==> config.mk <==
export PLATFORM = ihp-sg13g2
export DESIGN_NAME = nts_engine_scheduler_flat
export DESIGN_NICKNAME = d
export VERILOG_FILES = /design/src/rtl/nts_engine_scheduler_if.sv /design/src/rtl/nts_engine_scheduler.sv /design/src/flat_wrapper.sv
export SDC_FILE = /design/constraint.sdc
export NUM_CORES = 1
export LEC_CHECK = 0
export ABC_AREA = 1
export BUFFER_PORTS_ARGS = -buffer_cell sg13g2_buf_4
export CAP_MARGIN = 20
export CORE_ASPECT_RATIO = 2
export CORE_MARGIN = 22
export CORE_UTILIZATION = 54
export DETAILED_ROUTE_END_ITERATION = 8
export PLACE_DENSITY_LB_ADDON = 0.05
export SYNTH_ARGS = -nofsm -noshare
export SYNTH_HDL_FRONTEND = slang
export SYNTH_SLANG_ARGS = --single-unit
export TNS_END_PERCENT = 100
==> constraint.sdc <==
create_clock -name clk -period 3.09 [get_ports clk]
set_input_delay 0.1545 -clock clk [delete_from_list [all_inputs] [get_ports clk]]
set_output_delay 0.1545 -clock clk [all_outputs]
set_load 0.01 [all_outputs]
==> src/rtl/nts_engine_scheduler_if.sv <==
// Handshake bundle between the RX buffer stage, the engine array and the
// round-robin engine scheduler (master = environment, slave = scheduler).
interface nts_engine_scheduler_if #(
    parameter int ENGINES       = 12,
    parameter int IDX_WIDTH     = 6,
    parameter int TIMEOUT_WIDTH = 16,
    parameter int CNT_WIDTH     = 32
);
    logic                     pkt_valid;
    logic                     pkt_accept;
    logic                     pkt_drop;
    logic [ENGINES-1:0]       engine_ready;
    logic [ENGINES-1:0]       engine_enable;
    logic [ENGINES-1:0]       engine_start;
    logic [ENGINES-1:0]       engine_ack;
    logic [TIMEOUT_WIDTH-1:0] timeout_cycles;
    logic [IDX_WIDTH-1:0]     grant_index;
    logic                     busy;
    logic [CNT_WIDTH-1:0]     cnt_dispatched;
    logic [CNT_WIDTH-1:0]     cnt_dropped;
    logic [CNT_WIDTH-1:0]     cnt_ack_timeout;

    modport master (
        output pkt_valid, engine_ready, engine_enable, engine_ack, timeout_cycles,
        input  pkt_accept, pkt_drop, engine_start, grant_index, busy,
               cnt_dispatched, cnt_dropped, cnt_ack_timeout
    );

    modport slave (
        input  pkt_valid, engine_ready, engine_enable, engine_ack, timeout_cycles,
        output pkt_accept, pkt_drop, engine_start, grant_index, busy,
               cnt_dispatched, cnt_dropped, cnt_ack_timeout
    );
endinterface

==> src/rtl/nts_engine_scheduler.sv <==
// Round-robin packet-to-engine scheduler with start/ack handshake, wait/ack timeout and drop.
// Define NTS_ENGINE_SCHEDULER_STATS_EN to build the saturating statistics counters.
module nts_engine_scheduler #(
    parameter int ENGINES       = 12,
    parameter int IDX_WIDTH     = 6,
    parameter int TIMEOUT_WIDTH = 16,
    parameter int CNT_WIDTH     = 32
) (
    input  logic                 clk,
    input  logic                 areset,
    nts_engine_scheduler_if.slave bus
);
    typedef enum logic [1:0] {IDLE, SELECT, START} state_t;

    state_t                   state, state_nxt;
    logic [ENGINES-1:0]       eligible;
    logic [ENGINES-1:0]       start_q, start_nxt;
    logic [IDX_WIDTH-1:0]     grant_q, grant_nxt;
    logic [IDX_WIDTH-1:0]     last_q, last_nxt;
    logic [IDX_WIDTH-1:0]     rr_grant;
    logic [IDX_WIDTH:0]       rr_base;
    logic [ENGINES-1:0]       rr_rot;
    logic [TIMEOUT_WIDTH-1:0] wait_q, wait_nxt, wait_inc;
    logic                     accept_q, accept_nxt;
    logic                     drop_q, drop_nxt;
    logic                     busy_q;
    logic                     tmo_hit;
    logic                     ack_hit;

    assign eligible = bus.engine_ready & bus.engine_enable;
    assign tmo_hit  = (bus.timeout_cycles != '0) &&
                      (wait_q == bus.timeout_cycles - TIMEOUT_WIDTH'(1));
    assign wait_inc = (wait_q == '1) ? wait_q : wait_q + TIMEOUT_WIDTH'(1);
    // start is one-hot on the granted engine, so this ignores acks from others
    assign ack_hit  = |(bus.engine_ack & start_q);

    // Rotate eligible so bit 0 is the engine after last, then take the first set bit.
    always_comb begin
        int off;
        int sum;
        off     = 0;
        sum     = 0;
        rr_base = {1'b0, last_q} + (IDX_WIDTH+1)'(1);
        rr_rot  = ENGINES'({eligible, eligible} >> rr_base);
        for (int j = ENGINES - 1; j >= 0; j--) begin
            if (rr_rot[j]) off = j;
        end
        sum = int'(rr_base) + off;
        if (sum >= ENGINES) sum = sum - ENGINES;
        rr_grant = IDX_WIDTH'(sum);
    end

    // NOTE: every variable gets its default first, so no path can infer a latch.
    always_comb begin
        state_nxt  = state;
        start_nxt  = start_q;
        grant_nxt  = grant_q;
        last_nxt   = last_q;
        wait_nxt   = wait_q;
        accept_nxt = 1'b0;
        drop_nxt   = 1'b0;
        unique case (state)
            IDLE: begin
                if (bus.pkt_valid && !accept_q) begin
                    state_nxt = SELECT;
                    wait_nxt  = '0;
                end
            end
            SELECT: begin
                if (!bus.pkt_valid) begin
                    state_nxt = IDLE;
                end else if (|eligible) begin
                    start_nxt = ENGINES'(1) << rr_grant;
                    grant_nxt = rr_grant;
                    wait_nxt  = '0;
                    state_nxt = START;
                end else if (tmo_hit) begin
                    accept_nxt = 1'b1;
                    drop_nxt   = 1'b1;
                    state_nxt  = IDLE;
                end else begin
                    wait_nxt = wait_inc;
                end
            end
            START: begin
                if (ack_hit) begin
                    start_nxt  = '0;
                    accept_nxt = 1'b1;
                    last_nxt   = grant_q;
                    state_nxt  = IDLE;
                end else if (tmo_hit) begin
                    // retry from SELECT; updating last makes the search skip this engine first
                    start_nxt = '0;
                    last_nxt  = grant_q;
                    wait_nxt  = '0;
                    state_nxt = SELECT;
                end else begin
                    wait_nxt = wait_inc;
                end
            end
            default: state_nxt = IDLE;
        endcase
    end

    // NOTE: sequential state uses non-blocking assignments only.
    always_ff @(posedge clk) begin
        if (areset) begin
            state    <= IDLE;
            start_q  <= '0;
            grant_q  <= '0;
            last_q   <= IDX_WIDTH'(ENGINES - 1);
            wait_q   <= '0;
            accept_q <= 1'b0;
            drop_q   <= 1'b0;
            busy_q   <= 1'b0;
        end else begin
            state    <= state_nxt;
            start_q  <= start_nxt;
            grant_q  <= grant_nxt;
            last_q   <= last_nxt;
            wait_q   <= wait_nxt;
            accept_q <= accept_nxt;
            drop_q   <= drop_nxt;
            busy_q   <= (state_nxt != IDLE);
        end
    end

    assign bus.pkt_accept   = accept_q;
    assign bus.pkt_drop     = drop_q;
    assign bus.engine_start = start_q;
    assign bus.grant_index  = grant_q;
    assign bus.busy         = busy_q;

`ifdef NTS_ENGINE_SCHEDULER_STATS_EN
    logic [CNT_WIDTH-1:0] cnt_disp_q, cnt_drop_q, cnt_ackto_q;
    logic                 inc_disp, inc_drop, inc_ackto;

    assign inc_disp  = (state == START) && ack_hit;
    assign inc_drop  = (state == SELECT) && bus.pkt_valid && !(|eligible) && tmo_hit;
    assign inc_ackto = (state == START) && !ack_hit && tmo_hit;

    always_ff @(posedge clk) begin
        if (areset) begin
            cnt_disp_q  <= '0;
            cnt_drop_q  <= '0;
            cnt_ackto_q <= '0;
        end else begin
            if (inc_disp && cnt_disp_q != '1)   cnt_disp_q  <= cnt_disp_q + CNT_WIDTH'(1);
            if (inc_drop && cnt_drop_q != '1)   cnt_drop_q  <= cnt_drop_q + CNT_WIDTH'(1);
            if (inc_ackto && cnt_ackto_q != '1) cnt_ackto_q <= cnt_ackto_q + CNT_WIDTH'(1);
        end
    end

    assign bus.cnt_dispatched  = cnt_disp_q;
    assign bus.cnt_dropped     = cnt_drop_q;
    assign bus.cnt_ack_timeout = cnt_ackto_q;
`else
    assign bus.cnt_dispatched  = {CNT_WIDTH{1'b0}};
    assign bus.cnt_dropped     = {CNT_WIDTH{1'b0}};
    assign bus.cnt_ack_timeout = {CNT_WIDTH{1'b0}};
`endif
endmodule

==> src/flat_wrapper.sv <==
// flat-port wrapper written by rule: the top's interface ports become plain ports
module nts_engine_scheduler_flat 
#(
    parameter int ENGINES       = 12,
    parameter int IDX_WIDTH     = 6,
    parameter int TIMEOUT_WIDTH = 16,
    parameter int CNT_WIDTH     = 32
)
  (clk, areset, bus_pkt_valid, bus_engine_ready, bus_engine_enable, bus_engine_ack, bus_timeout_cycles, bus_pkt_accept, bus_pkt_drop, bus_engine_start, bus_grant_index, bus_busy, bus_cnt_dispatched, bus_cnt_dropped, bus_cnt_ack_timeout);
  nts_engine_scheduler_if #(.ENGINES(ENGINES), .IDX_WIDTH(IDX_WIDTH), .TIMEOUT_WIDTH(TIMEOUT_WIDTH), .CNT_WIDTH(CNT_WIDTH)) bus_i ();
  input  logic clk;
  input  logic areset;
  input wire logic [$bits(bus_i.pkt_valid)-1:0] bus_pkt_valid;
  input wire logic [$bits(bus_i.engine_ready)-1:0] bus_engine_ready;
  input wire logic [$bits(bus_i.engine_enable)-1:0] bus_engine_enable;
  input wire logic [$bits(bus_i.engine_ack)-1:0] bus_engine_ack;
  input wire logic [$bits(bus_i.timeout_cycles)-1:0] bus_timeout_cycles;
  output wire logic [$bits(bus_i.pkt_accept)-1:0] bus_pkt_accept;
  output wire logic [$bits(bus_i.pkt_drop)-1:0] bus_pkt_drop;
  output wire logic [$bits(bus_i.engine_start)-1:0] bus_engine_start;
  output wire logic [$bits(bus_i.grant_index)-1:0] bus_grant_index;
  output wire logic [$bits(bus_i.busy)-1:0] bus_busy;
  output wire logic [$bits(bus_i.cnt_dispatched)-1:0] bus_cnt_dispatched;
  output wire logic [$bits(bus_i.cnt_dropped)-1:0] bus_cnt_dropped;
  output wire logic [$bits(bus_i.cnt_ack_timeout)-1:0] bus_cnt_ack_timeout;
  assign bus_i.pkt_valid = bus_pkt_valid;
  assign bus_i.engine_ready = bus_engine_ready;
  assign bus_i.engine_enable = bus_engine_enable;
  assign bus_i.engine_ack = bus_engine_ack;
  assign bus_i.timeout_cycles = bus_timeout_cycles;
  assign bus_pkt_accept = bus_i.pkt_accept;
  assign bus_pkt_drop = bus_i.pkt_drop;
  assign bus_engine_start = bus_i.engine_start;
  assign bus_grant_index = bus_i.grant_index;
  assign bus_busy = bus_i.busy;
  assign bus_cnt_dispatched = bus_i.cnt_dispatched;
  assign bus_cnt_dropped = bus_i.cnt_dropped;
  assign bus_cnt_ack_timeout = bus_i.cnt_ack_timeout;
  nts_engine_scheduler #(.ENGINES(ENGINES), .IDX_WIDTH(IDX_WIDTH), .TIMEOUT_WIDTH(TIMEOUT_WIDTH), .CNT_WIDTH(CNT_WIDTH)) u_core (.clk(clk), .areset(areset), .bus(bus_i));
endmodule
# --- After elaboration in Yosys (flattened, before gate mapping) ---
# Index checks and enable logic that the tools add are counted.
word_totals:
  reg_bits: 45
  in_bits: 55
  output_inout_bits: 117
op_classes:
  addsub: 5
  order_cmp: 1
  eq_ne: 10
  shift: 2
  n_mux: 40
  n_bitwise: 3
  n_reduce_logical: 16
op_table:
  columns: ["cell", "n"]
  rows:
  - ["16-bit two-way mux", 7]
  - ["12-bit two-way mux", 4]
  - ["4-bit two-way mux", 12]
  - ["16-bit one-hot mux with 3 select lines", 1]
  - ["12-bit AND", 2]
  - ["12-bit one-hot mux with 2 select lines", 1]
  - ["12-bit OR reduction", 2]
  - ["24-bit by 7-bit >> shifter with 12-bit output", 1]
  - ["6-bit two-way mux", 3]
  - ["16-bit by 1-bit adder with 16-bit output (second input constant)", 1]
  - ["16-bit equality test", 1]
  - ["16-bit equality test (second input constant)", 1]
  - ["16-bit nonzero test", 1]
  - ["16-bit by 1-bit subtractor with 16-bit output (second input constant)", 1]
  - ["2-bit two-way mux", 6]
  - ["1-bit by 6-bit << shifter with 12-bit output (first input constant)", 1]
  - ["7-bit by 4-bit adder with 8-bit output", 1]
  - ["8-bit by 4-bit greater-or-equal comparator with 1-bit output (second input constant)", 1]
  - ["6-bit by 1-bit adder with 7-bit output (second input constant)", 1]
  - ["2-bit one-hot mux with 3 select lines", 1]
  - ["2-bit nonzero test", 3]
  - ["6-bit by 5-bit subtractor with 6-bit output (second input constant)", 1]
  - ["5-bit AND reduction", 1]
  - ["1-bit two-way mux", 4]
  - ["16 further kinds", 19]

# --- Logic depth before layout (Yosys ltp) ---
depth:
  ltp_word: 21
  mapped_depth: 36
  ltp_nobuf: 35

# --- Worst setup path before layout ---
# No wires, ideal clock.
synth_path:
  path_type: "input-to-reg"
  startpoint: "in bus_timeout_cycles[1]"
  endpoint: "reg u_core.start_q[1] (netlist: u_core.bus.engine_start[1])"
  arrival_ns: 2.197
  path_slack_ns: 0.766
  path_stages: 27
  cell_sequence: "nor2_2 nand2b_2 nor2_2 inv_2 nor2_2 inv_2 nor3_2 nand2_2 nor3_2 nand2b_2 nor2_2 nand3b_1 xor2_1 inv_2 nand2_1 nand4_1 nor4_2 nand2_2 nand2_2 nand2_2 inv_8 nor2_2 nor2_2 nand3_1 inv_2 nand2_2 a21oi_2"
synth_between:
  elab_chain_len: 5
synth_rtl:
  columns: ["element", "line_no", "text"]
  rows:
  - ["start: declaration", "flat_wrapper.sv:17", "input wire logic [$bits(bus_i.timeout_cycles)-1:0] bus_timeout_cycles;"]
  - ["16-bit by 1-bit subtractor with 16-bit output", "nts_engine_scheduler.sv:32", "(wait_q == bus.timeout_cycles - TIMEOUT_WIDTH'(1));"]
  - ["16-bit equality test", "nts_engine_scheduler.sv:32", null]
  - ["1-bit logical AND (*)", "nts_engine_scheduler.sv:31", "assign tmo_hit = (bus.timeout_cycles != '0) &&"]
  - ["3-bit by 1-bit != test with 1-bit output (no source line) (*)", null, null]
  - ["4-bit AND reduction (no source line) (*)", null, null]
  - ["end signal: assignment", "nts_engine_scheduler.sv:118", "start_q <= start_nxt;"]
  - ["end: declaration", "nts_engine_scheduler.sv:17", "logic [ENGINES-1:0] start_q, start_nxt;"]
# Every way passes the cells marked *; elsewhere a longest branch is shown, timed or not.
# A chain may end at the register's enable or synchronous reset.

# --- Final worst setup path ---
layout_path:
  startpoint: "reg u_core.last_q[1]"
  endpoint: "reg u_core.start_q[1] (netlist: u_core.bus.engine_start[1])"
layout_between:
  elab_chain_len: 21
layout_rtl:
  columns: ["element", "line_no", "text"]
  rows:
  - ["start: declaration", "nts_engine_scheduler.sv:19", "logic [IDX_WIDTH-1:0] last_q, last_nxt;"]
  - ["start signal: assignment", "nts_engine_scheduler.sv:111", "last_q <= IDX_WIDTH'(ENGINES - 1);"]
  - ["start signal: assignment", "nts_engine_scheduler.sv:120", "last_q <= last_nxt;"]
  - ["6-bit by 1-bit adder with 7-bit output (*)", "nts_engine_scheduler.sv:43", "rr_base = {1'b0, last_q} + (IDX_WIDTH+1)'(1);"]
  - ["24-bit by 7-bit >> shifter with 12-bit output", "nts_engine_scheduler.sv:44", "rr_rot = ENGINES'({eligible, eligible} >> rr_base);"]
  - ["4-bit two-way mux (12 in a row)", "nts_engine_scheduler.sv:46", "if (rr_rot[j]) off = j;"]
  - ["7-bit by 4-bit adder with 8-bit output (*)", "nts_engine_scheduler.sv:48", "sum = int'(rr_base) + off;"]
  - ["8-bit by 4-bit greater-or-equal comparator with 1-bit output / 6-bit by 5-bit subtractor with 6-bit output (equally long branches)", "nts_engine_scheduler.sv:49", "if (sum >= ENGINES) sum = sum - ENGINES;"]
  - ["6-bit two-way mux (*)", "nts_engine_scheduler.sv:49", null]
  - ["1-bit by 6-bit << shifter with 12-bit output (*)", "nts_engine_scheduler.sv:73", "start_nxt = ENGINES'(1) << rr_grant;"]
  - ["12-bit two-way mux (*)", "nts_engine_scheduler.sv:72", "end else if (|eligible) begin"]
  - ["12-bit two-way mux (*)", "nts_engine_scheduler.sv:70", "if (!bus.pkt_valid) begin"]
  - ["12-bit one-hot mux with 2 select lines (*)", "nts_engine_scheduler.sv:62", "unique case (state)"]
# Every way passes the cells marked *; elsewhere a longest branch is shown, timed or not. The select of a mux whose other input is x is not followed.

==> summary.txt <==
Tightest Pin Transition: 319 ps
run status: completed
# diodes: 0
most common cell after layout, fill and taps aside: nand2_1
share of layout cells above drive strength 1: 18.3%
placed insts: 852
Max Cap Viol: 0
Syn Area/Cell: 11.3 um2
Switch Pwr: 0.000374 W
flops & latches, synth: 45
Synth Instances: 729
Switching Share: 24.2%
leading cell types in the layout, fill and taps excluded: nand2_1 (119), tielo (96), nand3_1 (76)
die width: 131 um
CP Class: flip-flop to flip-flop
n_taps: 0
CP cell instances: buf_1, buf_1, nand3_1, nand3_1, nand2_1, inv_1, a21oi_1, a22oi_1, and2_1, nand2_2, nand2_2, nand2_2, nand3_1, nor2b_2, nand2_2, nand2_2, xnor2_1, nand3_1, nand3_1, nand3_1, nor3_2, buf_1, nand2_2, a21oi_2
DR WL/cell: 20.7 um
Top Ports: 172
critical path's top delay family: simple AND/OR/NAND/NOR gates
Crit Reg-Reg Endpoint: u_core.bus.engine_start[1]
register area share after synthesis: 26.8%
max incr delay on CP: 200 ps
Overall Global Routing Usage: 8.70%
final instance area: 9800 um2
fin nets: 922
Die Ht: 219 um
drc violations: 0
Root Buffer: buf_8
Initial Util: 54.5%
Hold WC Path Type: primary input to flip-flop
CTS buffer count: 9
CP bufs+invs: 4
Clock Pin Slew Worst Setup and Hold Paths: 30 ps
Relative slew margins: 87.3%
crit start category: flip-flop
Comb power frac: 22.1%
DRT Wirelength: 18000 um
clock buffer depth: 2
Max rail drop VDD: 1900 uV
die area: 28700 um2
DRT Pass-1 Iters: 4
later-pin clock latency in the skew report: 180 ps
# rows: 46
Int Pwr: 0.00117 W
synth warn: 1
CTS tree: built
worst-path fanout max: 8
CP max-delay cell: nand3_1
post-DP HPWL: 15500 um
vias in the first global route: 4570
CTS HTree Levels: 3
initial DRC count: 162
worst path required time: 3140 ps
Hold Buf Count CTS: 0
launch point of the worst path: u_core.last_q[1]
largest net degree at the start of global routing: 9
hold endpoint: u_core.state[0]
hold path start: areset
Final Instance Count excl. Fillers: 868
CTS Sinks: 45
Clk network pwr share: 23.8%
Hold Path Depth: 2
vias per cell: 5.12
main flop type after synthesis: dfrbpq_1
clk_skew: 3.57 ps
vias: 4444
initial antenna violation count: 0
fmax: 355 MHz
Hold Fails Final Rpt: 0
placer congestion estimate: 0.592
WP data arrival: 2870 ps
P per Cell Area: 157 nW/um2
Post-DP Area: 9540 um2
Final Slew Violations: 0
Final Cycle Share: 91.2%
R2R Path Start: u_core.last_q[1]
Routed Antenna Nets: 0
Final Critical Period: 2820 ps
P_leak: 369 nW
global-route wire length before repair: 28500 um
port bufs: 75
Area Overhead vs Synth: 18.9%
Yosys cell types: 38
Crit. End Element: flip-flop
final setup vio count: 0
Seq pwr share: 54.1%
core area: 15100 um2
pins over their fanout limit: 0
reg-to-reg slack, setup: 270 ps
worst r2r path cells: 24
Post-Syn Area: 8240 um2
total grt overflow: 0
power by group through the flow:
| stage | Sequential [W] | Clock [W] | Combinational, W |
|---|---|---|---|
| 3_5_place_dp | 0.000841 | 0 | 0.000322 |
| 5_1_grt | 0.000836 | 0.000403 | 0.000378 |
| 2_1_floorplan | 0.000837 | 0 | 0.000257 |
| 4_1_cts | 0.000834 | 0.000377 | 0.000323 |
| 3_3_place_gp | 0.000841 | 0 | 0.000317 |
| 6_report | 0.000834 | 0.000367 | 0.000340 |
per-stage QoR:
| stage | setup WS [ps] | utilization, % | hold slack (ps) | power, W | setup TNS, ps |
|---|---|---|---|---|---|
| finish | 273 | 64.8 | 135 | 0.00154 | 0 |
| global route | -18.8 | 64.8 | 138 | 0.00162 | -66.2 |
| CTS | 275 | 64.6 | 130 | 0.00153 | 0 |
| detailed placement | 153 | 63.1 | 308 | 0.00116 | 0 |
| global placement | 172 | 63.1 | 304 | 0.00116 | 0 |
| floorplan | 766 | - | 278 | 0.00109 | 0 |
cell type report:
class	instances	area (um2)
fill	868	5310
multi-input combinational	490	4570
sequential	45	2200
timing repair buffer	109	1340
tie	141	1020
inverter	71	428
clock buffer	9	212
clock inverter	3	16.3
worst max path at each step:
stage          cells after the start  slack (ps)                          end
6_report                          24         270   u_core.bus.engine_start[1]
5_1_grt                           28         -20  u_core.bus.engine_start[11]
4_1_cts                           23         270   u_core.bus.engine_start[2]
3_5_place_dp                      29         150   u_core.bus.engine_start[2]
3_3_place_gp                      29         170   u_core.bus.engine_start[3]
2_1_floorplan                     27         770   u_core.bus.engine_start[1]
cells in the mapped netlist, types with 5 or more instances:
master | instances | area [um2]
buf_4 | 6 | 87.1
and2_1 | 11 | 99.8
nor2_2 | 20 | 218
buf_1 | 107 | 777
inv_2 | 9 | 65.3
nor3_2 | 5 | 81.6
nand4_1 | 7 | 76.2
nor2_1 | 50 | 363
nor3_1 | 14 | 127
xnor2_1 | 22 | 319
xor2_1 | 5 | 72.6
o21ai_1 | 48 | 435
nand2b_1 | 5 | 45.4
a21oi_2 | 8 | 116
nand2_2 | 21 | 229
inv_1 | 60 | 327
nand2_1 | 119 | 864
nand3_1 | 76 | 689
a22oi_1 | 5 | 54.2
nor2b_1 | 8 | 72.6
dfrbpq_1 | 45 | 2200
a21oi_1 | 41 | 372
registers in the layout, indices dropped and copies added, names as in the netlist:
register	count
u_core.state	2
u_core.bus.busy	1
u_core.bus.engine_start	12
u_core.last_q	6
u_core.bus.pkt_drop	1
u_core.bus.grant_index	6
u_core.wait_q	16
u_core.bus.pkt_accept	1
cells by family (layout without fill, tap and decap cells):
kind of cell,Yosys count,in the layout,synth area share (%)
buf+inv,192,192,17.5
compound gates,109,109,13.0
mux,1,1,0.220
xor+xnor,27,27,4.76
simple gates,353,353,37.5
other cells,2,141,0.176
flops,45,45,26.8
routing by layer:
metal / routed length [um] / global-route usage (%) / vias up / part of all wire (%)
Metal5: 0 / 0 / - / 0
Metal4: 299 / 0.0325 / 0 / 1.7
Metal3: 8950 / 15.1 / 56 / 50
Metal2: 8730 / 20.1 / 1957 / 49
Metal1: - / - / 2431 / -
what timing repair did:
action | in CTS | in global routing
resized for setup | 0 | 1
endpoints found under the hold margin | 0 | 0
endpoints found under the setup margin | 0 | 11
setup buffers | 0 | 4
No activity file was read; power rests on OpenSTA's default activity.
